[config.mk]
export PLATFORM = asap7
export DESIGN_NAME = servisia_sram_arb
export DESIGN_NICKNAME = d
export VERILOG_FILES = /design/src/rtl/servisia_sram_arb_pkg.sv /design/src/rtl/servisia_sram_arb.sv
export SDC_FILE = /design/constraint.sdc
export NUM_CORES = 1
export LEC_CHECK = 0
export BUFFER_PORTS_ARGS = -buffer_cell BUFx4_ASAP7_75t_R
export CAP_MARGIN = 0
export CORE_MARGIN = 1
export CORE_UTILIZATION = 43
export CORNER = BC
export CTS_CLUSTER_DIAMETER = 40
export DETAILED_ROUTE_END_ITERATION = 10
export GPL_ROUTABILITY_DRIVEN = 1
export PLACE_DENSITY = 0.74
export SYNTH_ARGS = -nofsm -noshare
export SYNTH_HDL_FRONTEND = slang
export SYNTH_SLANG_ARGS = --single-unit
[constraint.sdc]
# times in ps, capacitances in fF
create_clock -name clk_i -period 215 [get_ports clk_i]
set_input_delay 32.25 -clock clk_i [delete_from_list [all_inputs] [get_ports clk_i]]
set_output_delay 32.25 -clock clk_i [all_outputs]
set_load 1 [all_outputs]
[src/rtl/servisia_sram_arb_pkg.sv]
// rtl/servisia_sram_arb_pkg.sv - shared types and constants for the SRAM byte/word arbiter
package servisia_sram_arb_pkg;

    localparam int unsigned NUM_LANES = 4;

    typedef logic [1:0] byte_idx_t;

    localparam byte_idx_t LAST_LANE = byte_idx_t'(NUM_LANES - 1);

    typedef enum logic [1:0] {
        ST_IDLE  = 2'd0,
        ST_XFER  = 2'd1,
        ST_RWAIT = 2'd2,
        ST_ACK   = 2'd3
    } state_e;

    function automatic logic [7:0] lane_byte(input logic [31:0] word, input byte_idx_t k);
        logic [7:0] b;
        case (k)
            2'd0:    b = word[7:0];
            2'd1:    b = word[15:8];
            2'd2:    b = word[23:16];
            default: b = word[31:24];
        endcase
        return b;
    endfunction

endpackage

[src/rtl/servisia_sram_arb.sv]
// rtl/servisia_sram_arb.sv - single-port SRAM arbiter: core byte port (priority) vs serialised 32-bit word port
// Optional byte-select write masking: SERVISIA_SRAM_ARB_BYTE_SEL_EN
module servisia_sram_arb
    import servisia_sram_arb_pkg::*;
#(
    parameter int AW = 14
) (
    input  logic          clk_i,
    input  logic          rst_i,
    input  logic [AW-1:0] core_waddr_i,
    input  logic [AW-1:0] core_raddr_i,
    input  logic [7:0]    core_wdata_i,
    input  logic          core_wen_i,
    input  logic          core_ren_i,
    output logic [7:0]    core_rdata_o,
    input  logic [AW-1:0] wb_adr_i,
    input  logic [31:0]   wb_dat_i,
    input  logic [3:0]    wb_sel_i,
    input  logic          wb_we_i,
    input  logic          wb_stb_i,
    output logic [31:0]   wb_rdt_o,
    output logic          wb_ack_o,
    output logic [AW-1:0] sram_addr_o,
    output logic [7:0]    sram_wdata_o,
    output logic          sram_we_o,
    output logic          sram_re_o,
    input  logic [7:0]    sram_rdata_i
);

    state_e        state_q, state_d;
    byte_idx_t     idx_q, idx_d;
    logic [AW-3:0] adr_q, adr_d;
    logic [31:0]   dat_q, dat_d;
    logic          we_q, we_d;
    logic [23:0]   rbuf_q, rbuf_d;
    logic [31:0]   rdt_q, rdt_d;
    logic          cap_vld_q, cap_vld_d;
    byte_idx_t     cap_idx_q, cap_idx_d;

    logic          core_busy;
    logic          slot_skip;
    logic          slot_issue;
    logic          unused_bits;

`ifdef SERVISIA_SRAM_ARB_BYTE_SEL_EN
    logic [3:0]    sel_q, sel_d;

    // Masked write lanes burn their slot without touching the SRAM, so they never wait on the core.
    assign slot_skip   = (state_q == ST_XFER) && we_q && !sel_q[idx_q];
    assign unused_bits = ^wb_adr_i[1:0];
`else
    assign slot_skip   = 1'b0;
    assign unused_bits = ^{wb_adr_i[1:0], wb_sel_i};
`endif

    assign core_busy    = core_wen_i | core_ren_i;
    assign core_rdata_o = sram_rdata_i;
    assign wb_ack_o     = (state_q == ST_ACK);
    assign wb_rdt_o     = rdt_q;

    always_ff @(posedge clk_i or posedge rst_i) begin
        if (rst_i) begin
            state_q   <= ST_IDLE;
            idx_q     <= '0;
            adr_q     <= '0;
            dat_q     <= '0;
            we_q      <= 1'b0;
            rbuf_q    <= '0;
            rdt_q     <= '0;
            cap_vld_q <= 1'b0;
            cap_idx_q <= '0;
`ifdef SERVISIA_SRAM_ARB_BYTE_SEL_EN
            sel_q     <= '0;
`endif
        end else begin
            state_q   <= state_d;
            idx_q     <= idx_d;
            adr_q     <= adr_d;
            dat_q     <= dat_d;
            we_q      <= we_d;
            rbuf_q    <= rbuf_d;
            rdt_q     <= rdt_d;
            cap_vld_q <= cap_vld_d;
            cap_idx_q <= cap_idx_d;
`ifdef SERVISIA_SRAM_ARB_BYTE_SEL_EN
            sel_q     <= sel_d;
`endif
        end
    end

    always_comb begin
        state_d    = state_q;
        idx_d      = idx_q;
        adr_d      = adr_q;
        dat_d      = dat_q;
        we_d       = we_q;
        rbuf_d     = rbuf_q;
        rdt_d      = rdt_q;
        cap_vld_d  = 1'b0;
        cap_idx_d  = cap_idx_q;
        slot_issue = 1'b0;
`ifdef SERVISIA_SRAM_ARB_BYTE_SEL_EN
        sel_d      = sel_q;
`endif

        // Lanes 0-2 collect in a side buffer; the word output only changes once lane 3 lands.
        if (cap_vld_q) begin
            case (cap_idx_q)
                2'd0:    rbuf_d[7:0]   = sram_rdata_i;
                2'd1:    rbuf_d[15:8]  = sram_rdata_i;
                2'd2:    rbuf_d[23:16] = sram_rdata_i;
                default: rdt_d         = {sram_rdata_i, rbuf_q};
            endcase
        end

        case (state_q)
            ST_IDLE: begin
                if (wb_stb_i) begin
                    state_d = ST_XFER;
                    adr_d   = wb_adr_i[AW-1:2];
                    dat_d   = wb_dat_i;
                    we_d    = wb_we_i;
                    idx_d   = '0;
`ifdef SERVISIA_SRAM_ARB_BYTE_SEL_EN
                    sel_d   = wb_sel_i;
`endif
                end
            end
            ST_XFER: begin
                if (!wb_stb_i) begin
                    state_d = ST_IDLE;
                    idx_d   = '0;
                end else begin
                    slot_issue = !core_busy && !slot_skip;
                    if (slot_issue || slot_skip) begin
                        idx_d = idx_q + 2'd1;
                        if (idx_q == LAST_LANE) begin
                            state_d = we_q ? ST_ACK : ST_RWAIT;
                        end
                    end
                    if (slot_issue && !we_q) begin
                        cap_vld_d = 1'b1;
                        cap_idx_d = idx_q;
                    end
                end
            end
            ST_RWAIT: state_d = ST_ACK;
            default:  state_d = ST_IDLE;
        endcase
    end

    always_comb begin
        sram_addr_o  = core_waddr_i;
        sram_wdata_o = core_wdata_i;
        sram_we_o    = 1'b0;
        sram_re_o    = 1'b0;
        if (core_wen_i) begin
            sram_we_o = 1'b1;
        end else if (core_ren_i) begin
            sram_addr_o = core_raddr_i;
            sram_re_o   = 1'b1;
        end else if (slot_issue) begin
            sram_addr_o  = {adr_q, idx_q};
            sram_wdata_o = lane_byte(dat_q, idx_q);
            sram_we_o    = we_q;
            sram_re_o    = !we_q;
        end
    end

endmodule
Word level (Yosys, flattened, before mapping)
Cells that the tools add are included.

Reductions and logical operators: 16. Mux-type cells: 28. Bitwise logic cells: 2. Equal/unequal tests: 11. Add/subtract/negate cells: 1.

Operators with widths (number): 14-bit 2-to-1 mux (3); 8-bit 2-to-1 mux (3); 8-bit one-hot mux with 3 select lines (1); 2-bit 2-to-1 mux (7); 1-bit 2-to-1 mux (12); 2-bit equality test (second input constant) (5); 2-bit AND reduction (5); 3-bit AND reduction (3); 2-bit by 1-bit equality test with 1-bit output (second input constant) (3); 2-bit zero test (3); 3-bit inequality test (second input constant) (2); 2-bit one-hot mux with 3 select lines (1); 2-bit one-hot mux with 2 select lines (1); 3-bit OR reduction (1); 2-bit by 1-bit adder with 2-bit output (second input constant) (1); 1-bit zero test (2); 2-bit inequality test (second input constant) (1); 2-bit nonzero test (1); 1-bit logical AND (1); 1-bit NOT (1); 1-bit bitwise OR (1).

Register bits after elaboration: 108. Word-level logic and storage cells: 69. Output and inout port bits: 65.

Logic depth before layout (Yosys ltp)
Gate-level depths: netlist of run 1.

Depth in word-level cells: 7. Gate-level depth with buffers: 6.

Worst setup path before layout of run 1
No wires, ideal clock.

Path kind: flip-flop to output port. Start: register state_q[0]. End: output sram_addr_o[10]. Cell stages (with the launch flop): 6. Arrival: 148.8 ps. Slack: 34.0 ps. Buffers on the path: 1. Data required time: 182.8 ps. Cell sequence: DFFASRHQNx1 INVx3 AND3x4 OA21x2 BUFx6f OA222x2.

Longest elaborated chain between the ends: 5.

RTL lines: start, declared (line servisia_sram_arb.sv:30) `state_e state_q, state_d;`; start signal, assigned (line servisia_sram_arb.sv:76) `state_q <= state_d;`; 2-bit by 1-bit equality test with 1-bit output (line servisia_sram_arb.sv:116) `case (state_q)`; 1-bit 2-to-1 mux (line servisia_sram_arb.sv:116); 14-bit 2-to-1 mux (line servisia_sram_arb.sv:162) `end else if (slot_issue) begin`; 14-bit 2-to-1 mux (line servisia_sram_arb.sv:159) `end else if (core_ren_i) begin`; 14-bit 2-to-1 mux (line servisia_sram_arb.sv:157) `if (core_wen_i) begin`; end, declared (line servisia_sram_arb.sv:23) `output logic [AW-1:0] sram_addr_o,`.

No other way between the ends.

Worst setup path in the final report of run 1
Start: register idx_q[0]. End: output sram_wdata_o[4].

Longest elaborated chain between the ends: 5.

RTL lines: start, declared (line servisia_sram_arb.sv:31) `byte_idx_t idx_q, idx_d;`; start signal, assigned (line servisia_sram_arb.sv:77) `idx_q <= idx_d;`; 2-bit equality test (tied with other cells) (line servisia_sram_arb_pkg.sv:19) `case (k)`; 8-bit one-hot mux with 3 select lines * (line servisia_sram_arb_pkg.sv:19); 8-bit 2-to-1 mux * (line servisia_sram_arb.sv:162); 8-bit 2-to-1 mux * (line servisia_sram_arb.sv:159); 8-bit 2-to-1 mux * (line servisia_sram_arb.sv:157); end, declared (line servisia_sram_arb.sv:24) `output logic [7:0] sram_wdata_o,`.

Every way passes the cells marked *; elsewhere a longest branch is shown, timed or not.

==> results of run 1 <==
[worst max-delay path, delay by kind of cell, from the launching register on]
family / cells / cell delay [ps]
DFF: 1 / 45
AOI/OAI and AO/OA: 3 / 64
and+or+nand+nor: 1 / 6
buffers and inverters: 3 / 46
[cell usage in the layout, fill, tap and decap left out, types with 3 or more instances in the layout]
cell,instances
NAND2x2,9
BUFx4,143
TIEHIx1,108
DFFASRHQNx1,108
AND3x1,3
AO21x1,4
BUFx2,51
BUFx12f,5
INVx1,62
OR2x2,9
INVx3,5
OA211x2,16
OA22x2,4
OR3x1,5
BUFx6f,24
NAND2x1,116
BUFx4f,5
AO21x2,6
BUFx3,13
AOI22x1,4
OA21x2,115
OA222x2,10
[power breakdown]
group / switching, mW / internal (mW) / leakage, nW
logic: 0.316 / 0.545 / 45.4
clock network: 0.268 / 0.142 / 1.24
registers: 0.121 / 0.919 / 12.4
total: 0.704 / 1.61 / 59.0
[flip-flops by register name, summed over array words and instances (netlist names)]
| register | count |
|---|---|
| wb_rdt_o | 32 |
| we_q | 1 |
| rbuf_q | 24 |
| state_q | 2 |
| idx_q | 2 |
| cap_idx_q | 2 |
| dat_q | 32 |
| cap_vld_q | 1 |
| adr_q | 12 |
[how the worst min path moves through the flow]
stage,from,end,slack (ps),cells after the start
2_1_floorplan,wb_stb_i,state_q[0],37,1
3_3_place_gp,cap_idx_q[1],cap_idx_q[1],45,1
3_5_place_dp,cap_idx_q[0],cap_idx_q[0],45,1
4_1_cts,sram_rdata_i[0],rbuf_q[0],0.7,2
5_1_grt,sram_rdata_i[6],rbuf_q[14],0.08,2
6_report,sram_rdata_i[6],rbuf_q[6],3,2
[layer usage]
| metal | part of all wire | wire [um] |
|---|---|---|
| M5 | 0.044 | 77 |
| M4 | 0.10 | 182 |
| M7 | 0 | 0 |
| M2 | 0.35 | 619 |
| M6 | 0 | 0 |
| M3 | 0.50 | 875 |
[kinds of logic after synthesis]
kind of cell    count (synthesis)
buf+inv                       106
compound gates                163
simple gates                  151
flops                         108
other cells                     1
[layout make-up]
cell class / count / area [sq um] / share of cell area
clock inverter: 6 / 0.7436 / 0.006797
multi-input combinational: 315 / 32.13 / 0.2937
tap: 100 / 2.916 / 0.02666
clock buffer: 10 / 1.094 / 0.009996
timing repair buffer: 232 / 23.93 / 0.2187
inverter: 65 / 2.916 / 0.02666
tie: 108 / 4.724 / 0.04318
sequential: 108 / 40.94 / 0.3742
[timing repair]
| item | CTS | global route |
|---|---|---|
| setup buffers | 4 | 0 |
| hold endpoints to repair | 53 | 9 |
| endpoints found under the setup margin | 24 | 41 |
| gates cloned | 4 | 1 |
| pin swaps | 25 | 27 |
| resized for setup | 55 | 13 |
| hold buffers | 46 | 5 |
==> summary.txt, run 1 <==
Clocking
  • Worst-skew pair later-pin latency: 51 ps
  • Clk sink count: between 100 and 150
  • Clock-pin slew on the worst setup and hold paths: 24 ps
  • Total CTS buffers: 9
  • Root Buffer: BUFx4
  • CTS tree: built
  • H-tree lvl count: 3
  • Clk buf depth: 2

Critical path
  • Critical-path top delay cell: DFFASRHQNx1
  • Reg2reg start: state_q[1]
  • Critical path cell sequence: BUFx6f, BUFx12f, NAND2x2, OA211x2, OA21x2, AO21x2, BUFx6f
  • Crit path from: idx_q[0]
  • R2R setup slack: -1 ps
  • Startpoint types: register
  • Worst path arrival time: ~220 ps
  • Cell mode on critical path: BUFx6f
  • R2r endpoint: dat_q[6]
  • Critical path's largest stage delay: around 45 ps
  • Worst setup endpoint: sram_wdata_o[4]
  • Critical path type: register to primary output
  • CP Max Fanout: 5
  • Worst path required time: between 150 and 200 ps
  • Crit. End Element: primary output
  • FF-to-FF path depth: 7

Global routing
  • Total grt overflow: 0
  • GR Layer Usage M3: 0.1801
  • Vias in the first global route: roughly 6000
  • GRT busiest layer: M2
  • M4 usage: 0.03156
  • First-pass GRT wire length: about 2800 um
  • Largest net degree at the start of global routing: between 50 and 60
  • Gr usage total: 0.08903
  • Grt M2 use: 0.1927

Synth
  • Syn avg cell area: approximately 0.15 sq um
  • Top-count cell post-synth: NAND2x1
  • Adder-cell share of the synthesized area: 0
  • Most used DFF post-synth: DFFASRHQNx1
  • Yosys top cell area share: 0.5153
  • Register area share after synthesis: 0.5153
  • Gate count of the mapped netlist: ~530
  • Post-synthesis compound-gate area fraction: 0.2268
  • Yosys warnings: 1
  • XOR/XNOR share of the synthesized area: 0
  • Largest family of logic cells by synthesized area: compound AO/OA/AOI/OAI gates
  • Top area cells in the synthesized netlist: DFFASRHQNx1 (52%), OA21x2 (15%), NAND2x1 (14%)
  • Netlist Area Pre-Place: approximately 80 sq um
  • Synth cell count leaders: NAND2x1 (124), OA21x2 (114), DFFASRHQNx1 (108)
  • Simple-Gate Fraction of Synth Area: 0.1701
  • FFs w/ async S/R, synth: 1.000
  • Post-synth top area cell: DFFASRHQNx1
  • Yosys reg bits: between 100 and 150
  • Post-synth cell types: 30

Run status
  • Failing checks: negative setup slack
  • Status: finished with violations

Timing
  • Fin worst setup slack: -33.19 ps
  • RSZ-0062 raised after global routing: yes
  • Max Slew Vio Count: 0
  • Worst hold slack: 3.362 ps
  • Worst rel slew slack: 0.6824
  • Finish-stage setup viols: 28
  • Crit path time final: 248.2 ps
  • Setup Skew: about 3.8 ps
  • Fin crit share: 1.154
  • Max Clock Freq: slightly above 4000 MHz
  • Post-route setup TNS: -669.1 ps
  • Final Hold Viols: 0
  • Worst-margin pin slew: around 100 ps

Final layout
  • Share of layout cells above drive strength 1: 0.5047
  • Post-route cell area: 109.4 sq um
  • Final Util: 0.5978
  • Fill count: 908
  • Inserted Diodes: 0
  • Area added between synthesis and finish: 37.70%
  • Final nets: 939
  • Final Non-Filler Cells: around 940

Min path
  • Worst Hold Class: primary input to register

Flow run
  • Maxcap violations: 0

Die
  • Die Width: 15.59 um
  • I/O pin total: around 170
  • Total core area: between 150 and 200 sq um
  • Initial core utilization: 0.4342
  • Die Ht: about 16 um
  • Full die area: 243.1 sq um
  • FP Rows: 50

Place
  • Dpl ws: between 15 and 20 ps
  • Dpl cell area: 100.8 sq um
  • Port bufs: 158
  • Placed cells: between 800 and 900
  • HPWL Detailed: 1243 um
  • Gpl congestion: ~0.57

Routing
  • Final wirelength: between 1500 and 2000 um
  • Residual DRC: 0
  • Via count: just under 6000
  • Mean number of vias per cell: ~6.3
  • Wirelength per Cell: about 1.9 um
  • Drt pass-1 iters: 3
  • DRT iter0 DRCs: roughly 110
  • Final ANT Viol Nets: 0

Pwr
  • Pwr Total: 2.311 mW
  • Lkg Pwr: between 50 and 60 nW
  • Max rail drop VDD: ~5500 uV
  • Pwr dens: approximately 21000 nW/um^2
(Power assumes the default switching activity.)
==> run 2: changes to the inputs <==
--- a/config.mk
+++ b/config.mk
@@ -14,6 +14,7 @@
 export DETAILED_ROUTE_END_ITERATION = 10
 export GPL_ROUTABILITY_DRIVEN = 1
 export PLACE_DENSITY = 0.74
+export SKIP_LAST_GASP = 1
 export SYNTH_ARGS = -nofsm -noshare
 export SYNTH_HDL_FRONTEND = slang
 export SYNTH_SLANG_ARGS = --single-unit
==> summary.txt, run 2 (synthesis results as in run 1) <==
Run status
  • Status: finished with violations (unchanged)
  • Failing checks: negative setup slack (unchanged)

Pwr
  • Internal Power: 1.607 mW (about the same)
  • Pwr dens: 21110 nW/um^2 (was 21130 nW/um^2)
  • Seq pwr share: 0.450 (about the same)
  • Gate power share: 0.373 (was 0.372)
  • Lkg Pwr: 59.02 nW (was 59.03 nW)
  • Clock share of power: 0.177 (about the same)
  • Switch share: 0.3045 (was 0.3048)
  • Switching pwr: 0.7035 mW (was 0.7045 mW)
  • Pwr Total: 2.310 mW (was 2.311 mW)
  • Max rail drop VDD: 5506 uV (about the same)

Place
  • HPWL Detailed: 1243 um (unchanged)
  • Gpl congestion: 0.5667 (unchanged)
  • Dpl ws: 15.03 ps (unchanged)
  • Port bufs: 158 (unchanged)
  • Placed cells: 868 (unchanged)
  • Dpl cell area: 100.8 sq um (unchanged)

Routing
  • Mean number of vias per cell: 6.280 (was 6.293)
  • Residual DRC: 0 (unchanged)
  • Final wirelength: 1757 um (was 1754 um)
  • DRT iter0 DRCs: 105 (was 107)
  • Drt pass-1 iters: 3 (unchanged)
  • Final ANT Viol Nets: 0 (unchanged)
  • Via count: 5935 (was 5941)
  • Wirelength per Cell: 1.859 um (was 1.858 um)

Global routing
  • First-pass GRT wire length: 2810 um (was 2806 um)
  • Gr usage total: 0.08900 (was 0.08903)
  • Largest net degree at the start of global routing: 57 (unchanged)
  • Total grt overflow: 0 (unchanged)
  • Vias in the first global route: 5839 (was 5840)

Clocking
  • Root Buffer: BUFx4 (unchanged)
  • H-tree lvl count: 3 (unchanged)
  • Worst-skew pair later-pin latency: 51 ps (about the same)
  • Clk buf depth: 2 (unchanged)
  • Clock-pin slew on the worst setup and hold paths: 23 ps (was 24 ps)
  • Clk sink count: 108 (unchanged)
  • CTS tree: built (unchanged)
  • Total CTS buffers: 9 (unchanged)

Critical path
  • Crit. End Element: primary output (unchanged)
  • R2R setup slack: -4 ps (was -1 ps)
  • Reg2reg start: state_q[1] (unchanged)
  • Critical path's largest stage delay: 45 ps (about the same)
  • Critical path type: register to primary output (unchanged)
  • Cell mode on critical path: BUFx6f (unchanged)
  • Worst path arrival time: 216 ps (about the same)
  • FF-to-FF path depth: 7 (unchanged)
  • Worst path required time: 183 ps (about the same)
  • Worst setup endpoint: sram_wdata_o[3] (was sram_wdata_o[4])
  • R2r endpoint: dat_q[6] (unchanged)
  • Critical-path top delay cell: DFFASRHQNx1 (unchanged)
  • Critical path cell sequence: BUFx6f, BUFx12f, NAND2x2, OA211x2, OA21x2, AO21x2, BUFx6f (unchanged)
  • Startpoint types: register (unchanged)
  • CP Max Fanout: 5 (unchanged)
  • Crit path from: idx_q[0] (unchanged)

Timing
  • Final Hold Viols: 0 (unchanged)
  • Crit path time final: 247.9 ps (was 248.2 ps)
  • Fin worst setup slack: -32.87 ps (was -33.19 ps)
  • RSZ-0062 raised after global routing: yes (unchanged)
  • Max Slew Vio Count: 0 (unchanged)
  • Worst rel slew slack: 0.6811 (was 0.6824)
  • Finish-stage setup viols: 33 (was 28)
  • Fin crit share: 1.153 (was 1.154)
  • Setup Skew: 3.744 ps (was 3.820 ps)
  • Worst hold slack: 3.683 ps (was 3.362 ps)
  • Worst-margin pin slew: 102.0 ps (was 101.6 ps)
  • Max Clock Freq: 4034 MHz (was 4029 MHz)
  • Post-route setup TNS: -693.1 ps (was -669.1 ps)

Final layout
  • Area added between synthesis and finish: 37.73% (was 37.70%)
  • Final nets: 940 (was 939)
  • Area occupied by multi-input gates: 32.08 sq um (was 32.13 sq um)
  • Final Util: 0.5980 (was 0.5978)
  • Post-route cell area: 109.4 sq um (about the same)
  • Inserted Diodes: 0 (unchanged)
  • Fill count: 908 (unchanged)
  • Commonest non-fill, non-tap cell in the layout: BUFx4 (unchanged)
  • Most frequent cells in the layout: BUFx4 (145), NAND2x1 (117), OA21x2 (115) (was BUFx4 (143), NAND2x1 (116), OA21x2 (115))
  • Share of layout cells above drive strength 1: 0.5041 (was 0.5047)
  • Sequential cell area: 40.94 sq um (unchanged)
  • Final Non-Filler Cells: 945 (was 944)

Flow run
  • Maxcap violations: 0 (unchanged)

Die
  • Die Ht: 15.59 um (unchanged)
  • Die Width: 15.59 um (unchanged)
  • Initial core utilization: 0.4342 (unchanged)
  • Total core area: 183.0 sq um (unchanged)
  • Full die area: 243.1 sq um (unchanged)
  • FP Rows: 50 (unchanged)
  • I/O pin total: 165 (unchanged)

Min path
  • Worst Hold Class: primary input to register (unchanged)
==> run 2: timing repair <==
item	CTS	global route
hold endpoints to repair	53	9
gates resized for setup	44	21
hold buffers	46	5
setup buffers	4	1
endpoints found under the setup margin	24	41
gates cloned	4	1
pin swaps	24	30
==> run 2: worst min-delay path by stage <==
stage	from	end	slack [ps]	depth (start not counted)
floorplan	wb_stb_i	state_q[0]	37	1
global placement	cap_idx_q[1]	cap_idx_q[1]	45	1
detailed placement	cap_idx_q[0]	cap_idx_q[0]	45	1
CTS	sram_rdata_i[0]	rbuf_q[0]	0.7	2
global route	sram_rdata_i[6]	rbuf_q[14]	0.08	2
finish	sram_rdata_i[6]	rbuf_q[6]	4	2
==> run 2: routing by layer <==
| metal | vias to the layer above | routed length, um | GRT usage | part of all wire |
|---|---|---|---|---|
| M7 | - | 0 | 0 | 0 |
| M2 | 3237 | 620 | 0.1936 | 0.35 |
| M5 | 0 | 77 | 0.03314 | 0.044 |
| M3 | 371 | 878 | 0.1801 | 0.50 |
| M4 | 89 | 181 | 0.03043 | 0.10 |
| M6 | 0 | 0 | 0 | 0 |
| M1 | 2238 | - | - | - |
==> run 2: worst max-delay path: cells and delay by family (launching register included) <==
kind | cells | cell delay [ps]
flops | 1 | 45
compound gates | 3 | 64
simple gates | 1 | 6
buf+inv | 3 | 46
==> run 2: power groups by stage <==
stage	sequential [mW]	clock, mW	combinational, mW
finish	1.04	0.409	0.861
global route	1.05	0.437	0.900
global placement	1.06	0	0.805
CTS	1.04	0.414	0.855
detailed placement	1.06	0	0.811
floorplan	1.05	0	0.508
==> run 2: area by class of cell <==
type / count / share of cell area
clock inverter: 6 / 0.006795
inverter: 65 / 0.02665
clock buffer: 10 / 0.009993
tie: 108 / 0.04317
multi-input combinational: 315 / 0.2931
timing repair buffer: 233 / 0.2195
tap: 100 / 0.02665
sequential: 108 / 0.3741
==> run 3: changes to the inputs <==
--- a/config.mk
+++ b/config.mk
@@ -5,15 +5,18 @@
 export SDC_FILE = /design/constraint.sdc
 export NUM_CORES = 1
 export LEC_CHECK = 0
+export ABC_AREA = 0
 export BUFFER_PORTS_ARGS = -buffer_cell BUFx4_ASAP7_75t_R
 export CAP_MARGIN = 0
+export CELL_PAD_IN_SITES_DETAIL_PLACEMENT = 1
+export CELL_PAD_IN_SITES_GLOBAL_PLACEMENT = 1
 export CORE_MARGIN = 1
-export CORE_UTILIZATION = 43
+export CORE_UTILIZATION = 39
 export CORNER = BC
 export CTS_CLUSTER_DIAMETER = 40
 export DETAILED_ROUTE_END_ITERATION = 10
 export GPL_ROUTABILITY_DRIVEN = 1
-export PLACE_DENSITY = 0.74
+export PLACE_DENSITY = 0.82
 export SKIP_LAST_GASP = 1
 export SYNTH_ARGS = -nofsm -noshare
 export SYNTH_HDL_FRONTEND = slang
==> summary.txt, run 3 (synthesis results as in run 1) <==
Run status
  • Status: finished with violations (unchanged)
  • Failing checks: negative setup slack (unchanged)

Final layout
  • Fill count: 1377 (was 908)
  • Share of layout cells above drive strength 1: 0.5024 (was 0.5041)
  • Final nets: 937 (was 940)
  • Most frequent cells in the layout: BUFx4 (146), NAND2x1 (117), OA21x2 (115) (was BUFx4 (145), NAND2x1 (117), OA21x2 (115))
  • Post-route cell area: 108.9 sq um (was 109.4 sq um)
  • Commonest non-fill, non-tap cell in the layout: BUFx4 (unchanged)
  • Area added between synthesis and finish: 37.02% (was 37.73%)
  • Inserted Diodes: 0 (unchanged)

Min path
  • WHS Path Cells: 2 (unchanged)
  • Worst Hold Class: primary input to register (unchanged)

Clocking
  • Clk sink count: 108 (unchanged)
  • Root Buffer: BUFx4 (unchanged)
  • Clk buf depth: 2 (unchanged)
  • H-tree lvl count: 3 (unchanged)
  • Clock-pin slew on the worst setup and hold paths: 24 ps (was 23 ps)
  • Total CTS buffers: 9 (unchanged)
  • CTS tree: built (unchanged)
  • Worst-skew pair later-pin latency: 51 ps (about the same)

Place
  • Gpl congestion: 0.5478 (was 0.5667)
  • Dpl cell area: 101.0 sq um (was 100.8 sq um)
  • HPWL Detailed: 1369 um (was 1243 um)
  • Port bufs: 158 (unchanged)

Timing
  • Crit path time final: 250.6 ps (was 247.9 ps)
  • Finish-stage setup viols: 24 (was 33)
  • Fin worst setup slack: -35.58 ps (was -32.87 ps)
  • Max Slew Vio Count: 0 (unchanged)
  • RSZ-0062 raised after global routing: yes (unchanged)
  • Post-route setup TNS: -605.8 ps (was -693.1 ps)
  • Worst rel slew slack: 0.6523 (was 0.6811)
  • Setup Skew: 3.634 ps (was 3.744 ps)
  • Fin crit share: 1.165 (was 1.153)
  • Final Hold Viols: 0 (unchanged)
  • Max Clock Freq: 3991 MHz (was 4034 MHz)
  • Worst-margin pin slew: 111.3 ps (was 102.0 ps)

Critical path
  • Reg2reg start: state_q[1] (unchanged)
  • R2r endpoint: adr_q[4] (was dat_q[6])
  • Crit path from: idx_q[0] (unchanged)
  • Worst path arrival time: 218 ps (was 216 ps)
  • Worst setup endpoint: sram_wdata_o[0] (was sram_wdata_o[3])
  • FF-to-FF path depth: 7 (unchanged)
  • R2R setup slack: 8 ps (was -4 ps)
  • Startpoint types: register (unchanged)
  • Crit. End Element: primary output (unchanged)
  • CP Max Fanout: 6 (was 5)
  • Worst path required time: 183 ps (about the same)
  • Critical path type: register to primary output (unchanged)

Die
  • Die Width: 16.27 um (was 15.59 um)
  • Initial core utilization: 0.3984 (was 0.4342)
  • Total core area: 199.4 sq um (was 183.0 sq um)
  • Die Ht: 16.27 um (was 15.59 um)
  • FP Rows: 52 (was 50)
  • I/O pin total: 165 (unchanged)
  • Full die area: 264.8 sq um (was 243.1 sq um)

Pwr
  • Seq pwr share: 0.451 (was 0.450)
  • Pwr dens: 21230 nW/um^2 (was 21110 nW/um^2)
  • Switching pwr: 0.7210 mW (was 0.7035 mW)
  • Switch share: 0.3120 (was 0.3045)
  • Max rail drop VDD: 5486 uV (was 5506 uV)
  • Lkg Pwr: 57.87 nW (was 59.02 nW)
  • Internal Power: 1.590 mW (was 1.607 mW)
  • Gate power share: 0.372 (was 0.373)
  • Clock share of power: 0.177 (about the same)

Global routing
  • Vias in the first global route: 5920 (was 5839)
  • Largest net degree at the start of global routing: 57 (unchanged)
  • First-pass GRT wire length: 3087 um (was 2810 um)
  • Total grt overflow: 0 (unchanged)
  • Gr usage total: 0.09052 (was 0.08900)

Routing
  • Drt pass-1 iters: 4 (was 3)
  • Via count: 5993 (was 5935)
  • Final ANT Viol Nets: 0 (unchanged)
  • Mean number of vias per cell: 6.335 (was 6.280)
  • Residual DRC: 0 (unchanged)
  • Wirelength per Cell: 2.049 um (was 1.859 um)
  • Final wirelength: 1938 um (was 1757 um)
  • DRT iter0 DRCs: 112 (was 105)

Flow run
  • Maxcap violations: 0 (unchanged)
## run 3: cell types whose count changed in the layout (fill, tap and decap cells not counted)
cell,change
BUFx4,+1
BUFx6f,+2
BUFx3,+1
INVx3,-2
CKINVDCx6p67,+1
BUFx12f,-3
BUFx4f,-2
BUFx2,-2
CKINVDCx5p33,-1
INVx4,+1
INVx5,+2
BUFx8,-1
## run 3: timing repair
item	in CTS	in global routing
hold endpoints to repair	45	6
cloned	3	0
pin swaps	33	17
gates resized for setup	54	2
setup buffers	3	2
setup endpoints to repair	24	24
hold buffers	45	4
## run 3: critical path, stage by stage, from the launching register on
cell and delay (ps):
DFFASRHQNx1 45, BUFx6f 17, BUFx6f 16, NAND2x1 6, OA211x2 26, OA21x2 18
AO21x1 16, BUFx4 19
## run 3: layout make-up
| type | count | area, sq um | share of cell area |
|---|---|---|---|
| repair buffers | 230 | 23.33 | 0.2143 |
| clock inverters | 7 | 0.9185 | 0.008438 |
| flip-flops and latches | 108 | 40.94 | 0.3761 |
| multi-input cells | 315 | 32.08 | 0.2947 |
| clock buffers | 9 | 0.9185 | 0.008438 |
| inverters | 65 | 2.916 | 0.02679 |
| well taps | 104 | 3.033 | 0.02786 |
| tie cells | 108 | 4.724 | 0.04340 |
## run 3: routing by layer
metal	vias to the layer above	part of all wire	GRT usage	wire (um)
M2	3338	0.36	0.1927	700
M5	0	0.035	0.02286	68
M7	-	0	0	0
M6	0	0	0	0
M3	340	0.51	0.1913	986
M1	2232	-	-	-
M4	83	0.094	0.03348	182
## run 3: worst min-delay path by stage
stage / start / end / slack [ps]
4_1_cts: sram_rdata_i[0] / rbuf_q[8] / 0.7
3_3_place_gp: cap_idx_q[1] / cap_idx_q[1] / 45
3_5_place_dp: cap_idx_q[0] / cap_idx_q[0] / 46
6_report: sram_rdata_i[5] / rbuf_q[21] / 3
5_1_grt: sram_rdata_i[3] / rbuf_q[11] / 0.07
2_1_floorplan: wb_stb_i / state_q[0] / 37
## run 3: through the flow
step | setup WS (ps) | total power, mW | instances | utilization | hold slack, ps
CTS | -34.00 | 2.317 | 940 | 0.5434 | 0.7331
finish | -35.58 | 2.311 | 946 | 0.5459 | 3.067
global route | -42.12 | 2.388 | 946 | 0.5459 | 0.07295
detailed placement | 14.67 | 1.877 | 873 | 0.5064 | 46.36
floorplan | 33.99 | 1.558 | 636 | - | 36.68
global placement | 16.27 | 1.865 | 873 | 0.5064 | 44.98
## run 3: power groups by stage
stage          Sequential [mW]  Combinational [mW]  Clock (mW)
2_1_floorplan             1.05               0.508           0
3_3_place_gp              1.06               0.807           0
3_5_place_dp              1.06               0.815           0
4_1_cts                   1.04               0.861       0.413
5_1_grt                   1.05               0.901       0.433
6_report                  1.04               0.859       0.410
